$ cat src/rtl/mimosa_host_if.sv
// Host-side interface to the mimosa pet core: heartbeat generation, timed stimulus pulses,
// filtered emotion read-back and permanent death detection.
module mimosa_host_if #(
    parameter int unsigned HB_DIV        = 4,
    parameter int unsigned STABLE_CYCLES = 3,
    parameter int unsigned PULSE_BEATS   = 2,
    parameter int unsigned DEAD_TIMEOUT  = 16
) (
    input  logic       clk,
    input  logic       rst_n,
    input  logic       hb_en,
    output logic       heartbeat,
    input  logic       stim_req,
    input  logic [6:0] stim_code,
    output logic       stim_ack,
    output logic       stim_busy,
    output logic [6:0] stim_out,
    input  logic [7:0] emotion_in,
    input  logic       model_clk_in,
    output logic [7:0] emotion_out,
    output logic       emotion_evt,
    output logic       dead_out
);

    localparam int unsigned HW = $clog2(HB_DIV);
    localparam int unsigned SW = $clog2(STABLE_CYCLES + 1);
    localparam int unsigned BW = $clog2(PULSE_BEATS) + 1;
    localparam int unsigned DW = $clog2(DEAD_TIMEOUT + 1);

    localparam logic [HW-1:0] HB_LAST   = HW'(HB_DIV - 1);
    localparam logic [SW-1:0] STAB_MAX  = SW'(STABLE_CYCLES);
    localparam logic [SW-1:0] STAB_NEED = SW'(STABLE_CYCLES - 1);
    localparam logic [BW-1:0] BEAT_LAST = BW'(PULSE_BEATS - 1);
    localparam logic [DW-1:0] DEAD_LAST = DW'(DEAD_TIMEOUT - 1);
    localparam logic [DW-1:0] DEAD_MAX  = DW'(DEAD_TIMEOUT);

    typedef enum logic [1:0] {StIdle, StHold, StGap} state_e;

    logic [HW-1:0] hb_cnt;
    logic          hb_rise;
    logic          mclk_s1, mclk_s2, mclk_d, mclk_rise;
    logic [7:0]    emo_s1, emo_s2, emo_prev;
    logic [SW-1:0] stab_cnt;
    logic [DW-1:0] dead_cnt;
    logic          dead_set;
    state_e        state;
    logic [BW-1:0] beat_cnt;
    logic          abort, accept;

    // High in the cycle before heartbeat goes 0 -> 1.
    assign hb_rise = hb_en && (hb_cnt == HB_LAST) && !heartbeat;

    always_ff @(posedge clk or negedge rst_n) begin
        if (!rst_n) begin
            hb_cnt    <= '0;
            heartbeat <= 1'b0;
        end else if (!hb_en) begin
            hb_cnt    <= '0;
            heartbeat <= 1'b0;
        end else if (hb_cnt == HB_LAST) begin
            hb_cnt    <= '0;
            heartbeat <= ~heartbeat;
        end else begin
            hb_cnt <= hb_cnt + 1'b1;
        end
    end

    always_ff @(posedge clk or negedge rst_n) begin
        if (!rst_n) begin
            mclk_s1  <= 1'b0;
            mclk_s2  <= 1'b0;
            mclk_d   <= 1'b0;
            emo_s1   <= '0;
            emo_s2   <= '0;
            emo_prev <= '0;
        end else begin
            mclk_s1  <= model_clk_in;
            mclk_s2  <= mclk_s1;
            mclk_d   <= mclk_s2;
            emo_s1   <= emotion_in;
            emo_s2   <= emo_s1;
            emo_prev <= emo_s2;
        end
    end

    assign mclk_rise = mclk_s2 && !mclk_d;

    always_ff @(posedge clk or negedge rst_n) begin
        if (!rst_n) begin
            stab_cnt    <= '0;
            emotion_out <= '0;
            emotion_evt <= 1'b0;
        end else begin
            emotion_evt <= 1'b0;
            if (emo_s2 != emo_prev) begin
                stab_cnt <= '0;
            end else begin
                if (stab_cnt != STAB_MAX) stab_cnt <= stab_cnt + 1'b1;
                if (stab_cnt >= STAB_NEED && emo_s2 != emotion_out) begin
                    emotion_out <= emo_s2;
                    emotion_evt <= 1'b1;
                end
            end
        end
    end

    // A model-clock edge in the same cycle as a heartbeat edge keeps the core alive.
    assign dead_set = hb_rise && !mclk_rise && (dead_cnt == DEAD_LAST) && !dead_out;

    always_ff @(posedge clk or negedge rst_n) begin
        if (!rst_n) begin
            dead_cnt <= '0;
            dead_out <= 1'b0;
        end else begin
            if (hb_en) begin
                if (mclk_rise) dead_cnt <= '0;
                else if (hb_rise && dead_cnt != DEAD_MAX) dead_cnt <= dead_cnt + 1'b1;
            end
            if (dead_set) dead_out <= 1'b1;
        end
    end

    assign abort     = !hb_en || dead_out || dead_set;
    assign accept    = stim_req && (stim_code != 7'd0) && !abort;
    assign stim_busy = (state != StIdle);

    always_ff @(posedge clk or negedge rst_n) begin
        if (!rst_n) begin
            state    <= StIdle;
            beat_cnt <= '0;
            stim_out <= '0;
            stim_ack <= 1'b0;
        end else begin
            stim_ack <= 1'b0;
            unique case (state)
                StIdle: begin
                    if (accept) begin
                        state    <= StHold;
                        stim_out <= stim_code;
                        stim_ack <= 1'b1;
                        beat_cnt <= '0;
                    end
                end
                StHold: begin
                    if (abort) begin
                        state    <= StIdle;
                        stim_out <= '0;
                    end else if (mclk_rise) begin
                        if (beat_cnt == BEAT_LAST) begin
                            state    <= StGap;
                            stim_out <= '0;
                        end else begin
                            beat_cnt <= beat_cnt + 1'b1;
                        end
                    end
                end
                StGap: begin
                    if (abort || mclk_rise) state <= StIdle;
                end
                default: begin
                    state    <= StIdle;
                    stim_out <= '0;
                end
            endcase
        end
    end

endmodule
$ cat config.mk
export PLATFORM = asap7
export DESIGN_NAME = mimosa_host_if
export DESIGN_NICKNAME = d
export VERILOG_FILES = /design/src/rtl/mimosa_host_if.sv
export SDC_FILE = /design/constraint.sdc
export NUM_CORES = 1
export LEC_CHECK = 0
export BUFFER_PORTS_ARGS = -buffer_cell BUFx2_ASAP7_75t_R
export CORE_UTILIZATION = 40
export CORNER = BC
export DETAILED_ROUTE_END_ITERATION = 10
export GPL_TIMING_DRIVEN = 0
export PLACE_DENSITY = 0.63
export SYNTH_ARGS = -nofsm -noshare
export SYNTH_HDL_FRONTEND = slang
export SYNTH_SLANG_ARGS = --single-unit
$ cat constraint.sdc
# times in ps, capacitances in fF
create_clock -name clk -period 440 [get_ports clk]
set_clock_uncertainty 10 [all_clocks]
set_input_delay 0 -clock clk [delete_from_list [all_inputs] [get_ports clk]]
set_output_delay 0 -clock clk [all_outputs]
set_load 0.5 [all_outputs]
$ cat asap7_excerpts/config.mk
# Some lines of asap7/config.mk
# A value set with ?= is a default, which the design's own settings replace.
export DONT_USE_CELLS          = *x1p*_ASAP7* *xp*_ASAP7*
export DONT_USE_CELLS          += SDF* ICG*
export PLACE_DENSITY ?= 0.60
export MIN_ROUTING_LAYER       ?= M2
export MIN_CLK_ROUTING_LAYER   ?= M4
export MAX_ROUTING_LAYER       ?= M7
$ cat asap7_excerpts/tech.lef
# Some lines of asap7/lef/asap7_tech_1x_201209.lef
LAYER M1
  TYPE ROUTING ;
  DIRECTION VERTICAL ;
  PITCH 0.036 ;
  WIDTH 0.018 ;
END M1
LAYER M2
  TYPE ROUTING ;
  DIRECTION HORIZONTAL ;
  WIDTH 0.018 ;
  PITCH 0.045 0.036 ;
END M2
LAYER M3
  TYPE ROUTING ;
  DIRECTION VERTICAL ;
  PITCH 0.036 ;
  WIDTH 0.018 ;
END M3
LAYER M4
  TYPE ROUTING ;
  DIRECTION HORIZONTAL ;
  PITCH 0.048 ;
  WIDTH 0.024 ;
END M4
LAYER M5
  TYPE ROUTING ;
  DIRECTION VERTICAL ;
  PITCH 0.048 ;
  WIDTH 0.024 ;
END M5
LAYER M6
  TYPE ROUTING ;
  DIRECTION HORIZONTAL ;
  PITCH 0.064 ;
  WIDTH 0.032 ;
END M6
LAYER M7
  TYPE ROUTING ;
  DIRECTION VERTICAL ;
  PITCH 0.064 ;
  WIDTH 0.032 ;
  TYPE ROUTING ;
  DIRECTION VERTICAL ;
END M7
# Some lines of asap7/lef/asap7sc7p5t_28_R_1x_220121a.lef
SITE asap7sc7p5t
  CLASS CORE ;
  SIZE 0.054 BY 0.270 ;
END asap7sc7p5t
$ cat asap7_excerpts/setRC.tcl
# Some lines of asap7/setRC.tcl
# Resistance in kohm and capacitance in fF, per um of wire. Final timing uses extracted values instead.
set_layer_rc -layer M2 -resistance 4.62311E-02 -capacitance 1.84542E-01
set_layer_rc -layer M3 -resistance 3.63251E-02 -capacitance 1.53955E-01
set_layer_rc -layer M4 -resistance 2.03083E-02 -capacitance 1.89434E-01
set_layer_rc -layer M5 -resistance 1.93005E-02 -capacitance 1.71593E-01
set_layer_rc -layer M6 -resistance 1.18619E-02 -capacitance 1.76146E-01
set_layer_rc -layer M7 -resistance 1.25311E-02 -capacitance 1.47030E-01
set_wire_rc -signal -resistance 3.23151E-02 -capacitance 1.73323E-01
set_wire_rc -clock -resistance 5.13971E-02 -capacitance 1.44549E-01
$ cat asap7_excerpts/cells.lib
/* An excerpt, not the whole library; the values are those that the flow read. It holds, for a
   selection of cell families, the type with the most total area after synthesis (run 1). It also
   covers part of the worst setup path after synthesis (run 1). Some of that path's arcs have their
   delay table, in full. All files have the units and conditions of the first. Other cells,
   attributes and tables are omitted. */
/* asap7/lib/NLDM/asap7sc7p5t_INVBUF_RVT_FF_nldm_220122.lib.gz */
library (asap7sc7p5t_INVBUF_RVT_FF_nldm_211120) {
  delay_model : table_lookup;
  capacitive_load_unit (1,ff);
  leakage_power_unit : "1pW";
  time_unit : "1ps";
  voltage_unit : "1V";
  nom_temperature : 0;
  nom_voltage : 0.77;
  operating_conditions (PVT_0P77V_0C) {
    process : 1;
    temperature : 0;
    voltage : 0.77;
  }
  lu_table_template (delay_template_7x7_x1) {
    variable_1 : input_net_transition;
    variable_2 : total_output_net_capacitance;
  }
  cell (BUFx6f_ASAP7_75t_R) {
    area : 0.1458;
    pin (Y) {
      direction : output;
      function : "A";
      max_capacitance : 184.32;
      timing () {
        related_pin : "A";
        timing_sense : positive_unate;
        timing_type : combinational;
        cell_fall (delay_template_7x7_x1) {
          index_1 ("5, 10, 20, 40, 80, 160, 320");
          index_2 ("2.88, 5.76, 11.52, 23.04, 46.08, 92.16, 184.32");
          values ( \
            "11.6621, 13.293, 16.0337, 20.8956, 30.1405, 48.369, 84.7359", \
            "13.3651, 14.9841, 17.745, 22.5971, 31.841, 50.0699, 86.4332", \
            "16.4406, 18.0847, 20.795, 25.6444, 34.9128, 53.1437, 89.5148", \
            "20.8547, 22.59, 25.426, 30.38, 39.6808, 57.9089, 94.2168", \
            "27.0463, 28.9333, 31.9833, 37.1106, 46.4456, 64.7215, 101.006", \
            "35.7222, 37.8226, 41.1084, 46.4533, 55.8543, 74.0139, 110.301", \
            "48.2373, 50.5824, 54.2681, 60.1279, 69.7688, 87.9994, 124.265" \
          );
        }
      }
    }
    pin (A) {
      direction : input;
      capacitance : 1.33316;
      rise_capacitance : 1.33316;
      fall_capacitance : 1.32962;
    }
  }
  cell (INVx1_ASAP7_75t_R) {
    area : 0.04374;
    leakage_power () {
      value : 32.6162;
    }
    pin (Y) {
      direction : output;
      function : "!A";
      max_capacitance : 46.08;
    }
    pin (A) {
      direction : input;
      capacitance : 0.683716;
      rise_capacitance : 0.683678;
      fall_capacitance : 0.683716;
    }
  }
}
/* asap7/lib/NLDM/asap7sc7p5t_SIMPLE_RVT_FF_nldm_211120.lib.gz */
library (asap7sc7p5t_SIMPLE_RVT_FF_nldm_250407) {
  lu_table_template (delay_template_7x7) {
    variable_1 : input_net_transition;
    variable_2 : total_output_net_capacitance;
  }
  cell (OR4x1_ASAP7_75t_R) {
    area : 0.10206;
    pin (Y) {
      direction : output;
      function : "(A) + (B) + (C) + (D)";
      max_capacitance : 46.08;
      timing () {
        related_pin : "D";
        timing_sense : positive_unate;
        timing_type : combinational;
        cell_fall (delay_template_7x7) {
          index_1 ("5, 10, 20, 40, 80, 160, 320");
          index_2 ("0.72, 1.44, 2.88, 5.76, 11.52, 23.04, 46.08");
          values ( \
            "25.4774, 28.3551, 33.0621, 40.9857, 55.1036, 82.0395, 135.341", \
            "26.2724, 29.148, 33.85, 41.7729, 55.8902, 82.8226, 136.125", \
            "27.7786, 30.6621, 35.3639, 43.2724, 57.4055, 84.3501, 137.654", \
            "30.1552, 33.0999, 37.8695, 45.8455, 59.9948, 86.9274, 140.229", \
            "33.5614, 36.5843, 41.473, 49.6212, 63.9987, 91.0379, 144.367", \
            "39.403, 42.5948, 47.7187, 56.1561, 70.6351, 97.8213, 151.307", \
            "50.4451, 53.9127, 59.4377, 68.282, 83.3181, 110.779, 164.325" \
          );
        }
      }
    }
    pin (A) {
      direction : input;
      capacitance : 0.65693;
      rise_capacitance : 0.65693;
      fall_capacitance : 0.65538;
    }
    pin (B) {
      direction : input;
      capacitance : 0.613645;
      rise_capacitance : 0.602144;
      fall_capacitance : 0.613645;
    }
    pin (C) {
      direction : input;
      capacitance : 0.612334;
      rise_capacitance : 0.599666;
      fall_capacitance : 0.612334;
    }
    pin (D) {
      direction : input;
      capacitance : 0.630443;
      rise_capacitance : 0.61667;
      fall_capacitance : 0.630443;
    }
  }
  cell (XNOR2x2_ASAP7_75t_R) {
    area : 0.16038;
    cell_leakage_power : 154.365;
    leakage_power () {
      value : 154.365;
    }
    pin (Y) {
      direction : output;
      function : "(A * B) + (!A * !B)";
      max_capacitance : 92.16;
    }
    pin (A) {
      direction : input;
      capacitance : 1.08224;
      rise_capacitance : 1.07583;
      fall_capacitance : 1.08224;
    }
    pin (B) {
      direction : input;
      capacitance : 1.01434;
      rise_capacitance : 1.01434;
      fall_capacitance : 0.918217;
    }
  }
}
/* asap7/lib/NLDM/asap7sc7p5t_SEQ_RVT_FF_nldm_220123.lib */
library (asap7sc7p5t_SEQ_RVT_FF_nldm_220123) {
  cell (DFFASRHQNx1_ASAP7_75t_R) {
    area : 0.37908;
    leakage_power () {
      value : 190.671;
    }
    pin (QN) {
      direction : output;
      function : "IQN";
      max_capacitance : 46.08;
    }
    pin (CLK) {
      direction : input;
      capacitance : 0.503152;
      rise_capacitance : 0.503152;
      fall_capacitance : 0.502958;
    }
    pin (D) {
      direction : input;
      capacitance : 0.623429;
      rise_capacitance : 0.623429;
      fall_capacitance : 0.620511;
    }
    pin (RESETN) {
      direction : input;
      capacitance : 0.802909;
      rise_capacitance : 0.802909;
      fall_capacitance : 0.800303;
    }
    pin (SETN) {
      direction : input;
      capacitance : 1.16446;
      rise_capacitance : 1.16211;
      fall_capacitance : 1.16446;
    }
    ff (IQN,IQNN) {
      clear : "!SETN";
      clocked_on : "CLK";
      next_state : "!D";
      preset : "!RESETN";
    }
  }
}
* Word-level counts from Yosys, hierarchy flattened
Index checks and enable logic that the tools add are counted.
** Word-level totals
- Bits in registers :: 59
- Latch bits :: 0
- Bits in writable memories :: 0
- ROM bits :: 0
- Input port bits :: 20
- Output and inout bits :: 20
- Word-level logic and storage cells :: 100
- Memories :: 0
** Operators by class
- Add/subtract/negate cells :: 4
- $mul :: 0
- Divide/modulo/power cells :: 0
- Order comparisons :: 1
- Equality and inequality tests :: 17
- Shift-type cells :: 0
- Mux-type cells :: 28
- Bitwise gates (word level) :: 3
- Reductions and logical operators :: 30
** Operator list (count)
- two-way mux 7 bit :: 4
- two-way mux 2 bit :: 13
- case mux 7 bit (3 select lines) :: 1
- inequality test 8 bit :: 2
- inequality test 2 bit, second input constant :: 6
- logical AND 1 bit :: 10
- two-way mux 5 bit :: 2
- AND reduction 4 bit :: 2
- nonzero test 2 bit :: 4
- nonzero test 7 bit :: 1
- adder 2 x 1 -> 2 bit, second input constant :: 3
- zero test 1 bit :: 6
- two-way mux 1 bit :: 6
- inequality test 3 bit, second input constant :: 2
- case mux 2 bit (3 select lines) :: 1
- adder 5 x 1 -> 5 bit, second input constant :: 1
- == test 5 x 4 -> 1 bit, second input constant :: 1
- inequality test 5 bit, second input constant :: 1
- AND reduction 5 bit :: 1
- == test 2 x 1 -> 1 bit, second input constant :: 2
- == test 2 bit, second input constant :: 2
- case mux 2 bit (2 select lines) :: 1
- AND reduction 2 bit :: 2
- logical OR 1 bit :: 3
- other kinds (4) :: 6

* Longest topological paths before layout
Gate-level depths: netlist (run 1).
- Depth in word-level cells :: 11
- Mapped depth :: 6
- Depth with buffers taken out :: 5

* Worst setup path before layout (run 1)
No wires, ideal clock.
- Path kind :: register to register
- Start point :: register emo_s2[4]
- End point :: register emotion_out[0]
- Library setup time :: 14.7 ps
- Arrival :: 170.3 ps
- Data required time :: 415.3 ps
- Slack :: 245.1 ps
- Stages on the path, launching flop included :: 7
- Buffers on the path :: 1
- Period minus slack after synthesis :: 194.9 ps
- Cells stage by stage :: DFFASRHQNx1 > XOR2x1 > OR4x1 > OR3x1 > BUFx6f > NOR2x2 > OA21x2
** Between the ends
- Word-level cells in the longest chain between the ends :: 3
- Elaborated cells on any way between the ends :: 5
- Classes of those cells :: 2 x eq/ne; 1 x bitwise; 2 x reduce/logical
** RTL lines
- start, declared :: RTL line 42 : logic [7:0] emo_s1, emo_s2, emo_prev;
- start signal, assigned :: RTL line 81 : emo_s2 <= emo_s1;
- inequality test 8 bit (on tied branches) :: RTL line 99, 95
- logical AND 1 bit / inverter 1 bit (equally long branches)
- AND reduction 2 bit (no source line) *
- end signal, assigned :: RTL line 100 : emotion_out <= emo_s2;
- end, declared :: RTL line 20 : output logic [7:0] emotion_out,
Mark *: on every way between the ends. The rest lies on a longest branch, timed or not.
A chain may end at the register's enable or synchronous reset.

* Worst setup path after layout (run 1)
- Start point :: register dead_cnt[0]
- End point :: register stim_out[6]
** Between the ends
- Word-level cells in the longest chain between the ends :: 8
- Elaborated cells on any way between the ends :: 12
- Classes of those cells :: 4 x eq/ne; 2 x mux; 6 x reduce/logical
** RTL lines
- start, declared :: RTL line 44 : logic [DW-1:0] dead_cnt;
- start signal, assigned :: RTL line 117 : else if (hb_rise && dead_cnt != DEAD_MAX) dead_cnt <= dead_cnt + 1'b1;
- == test 5 x 4 -> 1 bit * :: RTL line 108 : assign dead_set = hb_rise && !mclk_rise && (dead_cnt == DEAD_LAST) && !dead_out;
- logical AND 1 bit * (2 in a row) :: RTL line 108
- logical OR 1 bit * :: RTL line 123 : assign abort = !hb_en || dead_out || dead_set;
- zero test 1 bit :: RTL line 124 : assign accept = stim_req && (stim_code != 7'd0) && !abort;
- logical AND 1 bit :: RTL line 124
- inequality test 2 bit (no source line)
- AND reduction 4 bit (no source line)
- end signal, assigned :: RTL line 139 : stim_out <= stim_code;
- end, declared :: RTL line 17 : output logic [6:0] stim_out,
Marks and branches as above.

* The excerpt's cells in the synthesized netlist (run 1)
** Cells by type
- DFFASRHQNx1 :: count 59, area of all instances 22.366 um2
- INVx1 :: count 48, area of all instances 2.100 um2
- XNOR2x2 :: count 11, area of all instances 1.764 um2
- OR4x1 :: count 5, area of all instances 0.510 um2
- BUFx6f :: count 1, area of all instances 0.146 um2
- other types (23) :: count 107, area of all instances 11.504 um2
- total :: count 231, area of all instances 38.389 um2

* Worst setup path after synthesis (run 1), arc by arc
No wires, ideal clock.
** Start of the path
- Path kind :: register to register
- Launch clock arrival :: 0.0 ps
** Arcs
- DFFASRHQNx1 :: timing arc CLK to QN, edges rise to fall, input slew 0.0 ps, fanout 3, load 3.24 fF, arc delay 46.4 ps
- XOR2x1 :: timing arc B to Y, edges fall to fall, input slew 28.5 ps, fanout 1, load 0.63 fF, arc delay 22.1 ps
- OR4x1 :: timing arc D to Y, edges fall to fall, input slew 12.8 ps, fanout 2, load 1.75 fF, arc delay 30.6 ps
- OR3x1 :: timing arc C to Y, edges fall to fall, input slew 15.2 ps, fanout 1, load 1.33 fF, arc delay 23.7 ps
- BUFx6f :: timing arc A to Y, edges fall to fall, input slew 11.6 ps, fanout 10, load 8.48 fF, arc delay 16.8 ps
- NOR2x2 :: timing arc B to Y, edges fall to rise, input slew 10.7 ps, fanout 8, load 5.16 fF, arc delay 12.8 ps
- OA21x2 :: timing arc A2 to Y, edges rise to rise, input slew 20.0 ps, fanout 1, load 0.62 fF, arc delay 17.9 ps
** End of the path
- Arrival :: 170.3 ps
- Data required time :: 415.3 ps
- Slack :: 245.1 ps

==> metrics.txt, run 1 <==
run status=finished, final reports clean; Switching Share=0.317; root buf cell=BUFx2; Tot GR Track Use=0.0688; fin nets=447; DP HPWL=440 µm; Via Count=2,746; initial core utilization=0.418; RSZ-0062 raised after global routing=false; Worst Setup End Kind=flip-flop; Gate power share=0.220; vias in the first global route=2,839; Routed WL per cell=1.42 µm; CTS max path bufs=2; GPL Wtd Cong=0.489; Simple-Gate Fraction of Synth Area=0.163; min Tclk post-route=215 ps; area share of the largest cell type after synthesis=0.583; Synth cell types=28; ANT cells=0; Sink Count=59; Synth area leader=DFFASRHQNx1; num rows=35; synth warn=1; compound-gate portion of the synthesized area=0.104; dpl cells=397; dominant cells by area after synthesis=DFFASRHQNx1, INVx1, XNOR2x2; Final Hold Viols=0; Worst Path Arrival=247 ps; Final Cycle Share=0.490; H-tree lvl count=3; Seq/Total Area, Yosys=0.583; async set-or-reset flop fraction in the synthesized netlist=1.00; Max-slew headroom=0.705; critical path type=reg2reg; Hold WC Path Type=in2reg; CTS resizes=0; mean area per synthesized cell=0.166 µm²; fraction of layout cells with a size suffix above 1=0.461; clock insertion delay at the later pin of the skew report=45 ps; Max Freq=4.64 GHz; WL M3=376 µm; die area=139 µm²; TritonCTS clock tree=built; initial DRC count=72; area of the core=91.9 µm²; fin. max-slew vios=0; total gr overflow=0; cell area after synthesis=38.4 µm²; DRC errors left=0; Cells after Synth=231; Vias/cell=5.47; Reg clk slew, reported paths=23 ps; worst IR drop on VDD=1990 µV; peak fanout along the critical path=10; largest family of logic cells by synthesized area=simple AND/OR/NAND/NOR gates; adder-cell share of the synthesized area=0; #FFs+latches synth=59; wl on M2=254 µm; most frequent cells in the layout=BUFx2, DFFASRHQNx1, TIEHIx1; largest net degree at the start of global routing=29; Int Power=0.266 mW; setup TNS=0 ps; Die Wd=11.8 µm; commonest non-fill, non-tap cell in the layout=BUFx2; P_sw=0.124 mW; Area Growth Syn to Fin=39.8%; Main synth FF type=DFFASRHQNx1; CTS Buf Count=9; DRT Wirelength=715 µm; TritonRoute pass-1 iters=4; pwr dens=7250 nW/µm²; Final setup viols=0; xor/xnor share of the synthesized area=0.0847; Die Y=11.8 µm; CP Launch Type=flip-flop; final design utilization=0.584; port bufs=38; global-route wire length before repair=1220 µm; fillers=495; sequential share of power=0.425; MaxCap Viol Count=0; M4 WL post-DR=53 µm; Ports=40; Layout Cells excl Fill=502; worst endpoint required time=472 ps; Antenna Nets Post-Route=0; Lkg Pwr=25.5 nW; Tightest Pin Transition=94.5 ps; clock share of power=0.355
-- path summary, 6_finish.rpt --
path / cells past startpoint / endpoint / slack (ps) / start
max in group asynchronous: 6 / stim_out[3] / 342 / rst_n
min: 6 / emo_s1[5] / 2 / emotion_in[5]
min in group asynchronous: 5 / emo_prev[7] / 4 / rst_n
min reg2reg: 1 / emo_s2[1] / 18 / emo_s1[1]
max reg2reg: 7 / stim_out[6] / 225 / dead_cnt[0]
max: 7 / stim_out[6] / 225 / dead_cnt[0]
-- power groups by stage --
stage | combinational [mW] | sequential [mW] | clock, mW
final | 0.0856 | 0.166 | 0.138
after global routing | 0.0900 | 0.167 | 0.146
after global placement | 0.0632 | 0.170 | 0
after floorplan | 0.0459 | 0.169 | 0
after CTS | 0.0848 | 0.166 | 0.140
after detailed placement | 0.0638 | 0.170 | 0
-- synthesized netlist by cell type, drive strengths merged, types with 2 or more instances --
cell and instances:
XNOR2 11, AO221 7, AOI211 2, OR4 5, AOI21 3, NAND2 7
AND3 10, OA21 12, OA211 2, NOR2 5, AO21 7, DFFASRHQN 59
AND4 7, BUF 4, INV 48, AND2 17, XOR2 9, OR3 10
OR2 2
-- per-layer routing --
layer,part of all wire,vias up,GRT usage
M7,0,-,0
M6,0,0,0
M2,0.36,1509,0.134
M1,-,1072,-
M5,0.042,0,0.0280
M3,0.53,137,0.149
M4,0.074,28,0.0244
-- state kept, by name, indices dropped and copies added, names as in the netlist --
signal / count
state: 2
stim_out: 7
emo_prev: 8
mclk_s2: 1
emotion_out: 8
stim_ack: 1
emo_s2: 8
mclk_s1: 1
hb_cnt: 2
emotion_evt: 1
mclk_d: 1
heartbeat: 1
dead_cnt: 5
beat_cnt: 2
dead_out: 1
stab_cnt: 2
emo_s1: 8
-- repair_timing --
action                    in CTS  in global routing
setup buffers                  0                  0
hold endpoints to repair      88                  0
hold buffers                  89                  0
-- stage by stage --
step / cell area, µm² / power [mW] / setup WS [ps] / hold slack [ps]
2_1_floorplan: 40.9 / 0.215 / 245 / -26.9
3_3_place_gp: 45.7 / 0.233 / 235 / -8.96
3_5_place_dp: 45.7 / 0.234 / 232 / -8.88
4_1_cts: 53.7 / 0.390 / 223 / 0.0378
5_1_grt: 53.7 / 0.402 / 215 / 0.194
6_report: 53.7 / 0.389 / 225 / 2.04
-- worst max-delay path, cell delays in order, from the launching register on --
cell and delay [ps]:
DFFASRHQNx1 59, NOR3x1 21, AND4x1 29, AOI21x1 16, BUFx3 24, AND3x1 15, AO221x1 21, BUFx2 14
-- kinds of logic (layout without fill, tap and decap cells) --
kind of cell	after synthesis	count (layout)
simple gates	65	65
flops	59	59
buf+inv	52	195
compound gates	34	34
xor+xnor	20	20
other cells	1	59
-- final cells by class --
type	count	area [µm²]	area share
well taps	70	2.04	0.0380
multi-input cells	119	13.5	0.251
repair buffers	127	9.26	0.172
plain buffers	4	0.379	0.00706
inverters	48	2.10	0.0391
flip-flops and latches	59	22.4	0.417
tie cells	59	2.58	0.0481
clock buffers	13	1.21	0.0225
clock inverters	3	0.248	0.00462
No activity file was read; power rests on OpenSTA's default activity.
==> run 2, diff against run 1 <==
--- a/config.mk
+++ b/config.mk
@@ -10,7 +10,7 @@
 export CORNER = BC
 export DETAILED_ROUTE_END_ITERATION = 10
 export GPL_TIMING_DRIVEN = 0
-export PLACE_DENSITY = 0.63
+export PLACE_DENSITY = 0.65
 export SYNTH_ARGS = -nofsm -noshare
 export SYNTH_HDL_FRONTEND = slang
 export SYNTH_SLANG_ARGS = --single-unit
==> constraint.sdc (replaced) <==
# times in ps, capacitances in fF
create_clock -name clk -period 185 [get_ports clk]
set_clock_uncertainty 10 [all_clocks]
set_input_delay 0 -clock clk [delete_from_list [all_inputs] [get_ports clk]]
set_output_delay 0 -clock clk [all_outputs]
set_load 0.5 [all_outputs]
==> metrics.txt, run 2 (synthesis results as in run 1) <==
Area Growth Syn to Fin=47.5%; RSZ-0062 raised after global routing=true; Final Cell Area=56.6 µm² (+5.5%); total gr overflow=0 (unchanged); register area=22.4 µm² (unchanged); clock share of power=0.387 (+0.032); run status=finished, violations left; worst IR drop on VDD=4270 µV (+120%); Worst Setup End Kind=flip-flop; GPL Wtd Cong=0.508 (+3.9%); vias in the first global route=2,938 (+3.5%); worst endpoint required time=217 ps (-254 ps); ANT cells=0 (unchanged); Vias/cell=5.44 (-0.59%); CTS max path bufs=2 (unchanged); DRC errors left=0 (unchanged); Max-slew headroom=0.602 (-0.103); CP Cell Sequence=BUFx3 > XNOR2x2 > AND4x1 > AND5x2 > NOR2x2 > OA21x2; Final Cycle Share=1.11 (+0.619); MaxCap Viol Count=0 (unchanged); Tightest Pin Transition=127 ps (+32.9 ps); DRT Wirelength=762 µm (+6.6%); Ports=40 (unchanged); commonest non-fill, non-tap cell in the layout=BUFx2; initial DRC count=65 (-9.7%); Max Freq=4.88 GHz (+5.0%); port bufs=38 (unchanged); area of the core=91.9 µm² (unchanged); failing checks=setup timing; Int Power=0.690 mW (+160%); CP max stage cell=DFFASRHQNx1; largest net degree at the start of global routing=39 (+34%); critical path type=reg2reg; fin. max-slew vios=0 (unchanged); TritonCTS clock tree=built; dpl cells=397 (unchanged); Die Wd=11.8 µm (unchanged); Final setup viols=18 (+18); Final Hold Viols=0 (unchanged); Worst Path Arrival=238 ps (-9 ps); fraction of layout cells with a size suffix above 1=0.500 (+0.0394); peak fanout along the critical path=8 (-2); Via Count=2,893 (+5.4%); clock insertion delay at the later pin of the skew report=45 ps (about the same); worst r2r path cells=6 (-1); Tot GR Track Use=0.0741 (+0.00528); Hold WC Path Type=in2async; root buf cell=BUFx2; sequential share of power=0.394 (-0.031); Die Y=11.8 µm (unchanged); P_sw=0.303 mW (+150%); Setup WS post-layout=-20.1 ps (-245 ps); CP Launch Type=flip-flop; Antenna Nets Post-Route=0 (unchanged); TritonRoute pass-1 iters=4 (unchanged); DP HPWL=447 µm (+1.6%); fillers=476 (-3.8%); min Tclk post-route=205 ps (-10.3 ps); placement-stage worst setup slack=-19.4 ps (-252 ps); worst r2r dst=emotion_out[0]; Design Power=0.993 mW (+160%); Lkg Pwr=28.8 nW (+13%); Layout Cells excl Fill=532 (+6.0%); CTS Buf Count=9 (unchanged); initial core utilization=0.418 (unchanged); pwr dens=17,500 nW/µm² (+140%); fin nets=477 (+6.7%); reg-to-reg startpoint=emo_s2[4]; die area=139 µm² (unchanged); Routed WL per cell=1.43 µm (+0.56%); Reg clk slew, reported paths=23 ps (about the same); global-route wire length before repair=1300 µm (+7.2%); R2R setup slack=-20 ps (-245 ps); most frequent cells in the layout=BUFx2, DFFASRHQNx1, TIEHIx1; area of the multi-input gates=13.6 µm² (+0.54%); num rows=35 (unchanged); Sink Count=59 (unchanged); H-tree lvl count=3 (unchanged); Switching Share=0.305 (-0.0125); slowest stage delay, CP=51 ps (-9 ps); DP Area=45.7 µm² (unchanged); Gate power share=0.219 (about the same); Min Hold Slack=0.360 ps (-1.68 ps)
[run 2: metal layers]
metal	track usage	wire length (µm)	part of all wire	vias to the layer above
M2	0.151	279	0.37	1605
M3	0.156	397	0.52	126
M4	0.0291	61	0.080	29
M7	0	0	0	-
M5	0.0259	22	0.029	0
M6	0	0	0	0
M1	-	-	-	1133
[run 2: layout make-up]
class / count / area share
flip-flops and latches: 59 / 0.395
multi-input cells: 119 / 0.240
repair buffers: 157 / 0.208
tie cells: 59 / 0.0456
inverters: 48 / 0.0371
well taps: 70 / 0.0361
clock buffers: 14 / 0.0273
plain buffers: 4 / 0.00773
clock inverters: 2 / 0.00309
[run 2: critical path: cells and delay by family (launching register included)]
kind | cells | cell delay, ps
AO/OA/AOI/OAI | 1 | 22
flip-flops | 1 | 51
XOR/XNOR | 1 | 20
buffers and inverters | 1 | 19
AND/OR/NAND/NOR | 3 | 79
[run 2: worst max path at each step]
stage / from / endpoint / slack [ps] / cells after the start
floorplan: emo_s2[1] / emotion_out[0] / -7 / 6
global placement: emo_s2[3] / emotion_out[5] / -18 / 6
detailed placement: emo_s2[0] / emotion_out[5] / -19 / 6
CTS: emo_s2[0] / emotion_out[6] / -20 / 6
global route: emo_s2[4] / emotion_out[0] / -26 / 6
finish: emo_s2[4] / emotion_out[0] / -20 / 6
[run 2: per-stage QoR]
step | util | setup TNS [ps]
floorplan | - | -59.6
global placement | 0.498 | -234
detailed placement | 0.498 | -248
CTS | 0.614 | -174
global route | 0.616 | -280
finish | 0.616 | -168
[run 2: repair_timing]
item / in CTS / in global routing
resized for setup: 2 / 2
endpoints found under the hold margin: 87 / 1
cloned: 2 / 0
setup buffers: 22 / 1
pin swaps: 18 / 7
hold buffers: 93 / 1
endpoints found under the setup margin: 20 / 21
[run 2: power groups by stage]
| stage | Combinational (mW) | Sequential, mW | Clock, mW |
|---|---|---|---|
| detailed placement | 0.152 | 0.405 | 0 |
| finish | 0.218 | 0.391 | 0.385 |
| floorplan | 0.109 | 0.402 | 0 |
| CTS | 0.213 | 0.391 | 0.387 |
| global route | 0.228 | 0.393 | 0.404 |
| global placement | 0.150 | 0.405 | 0 |
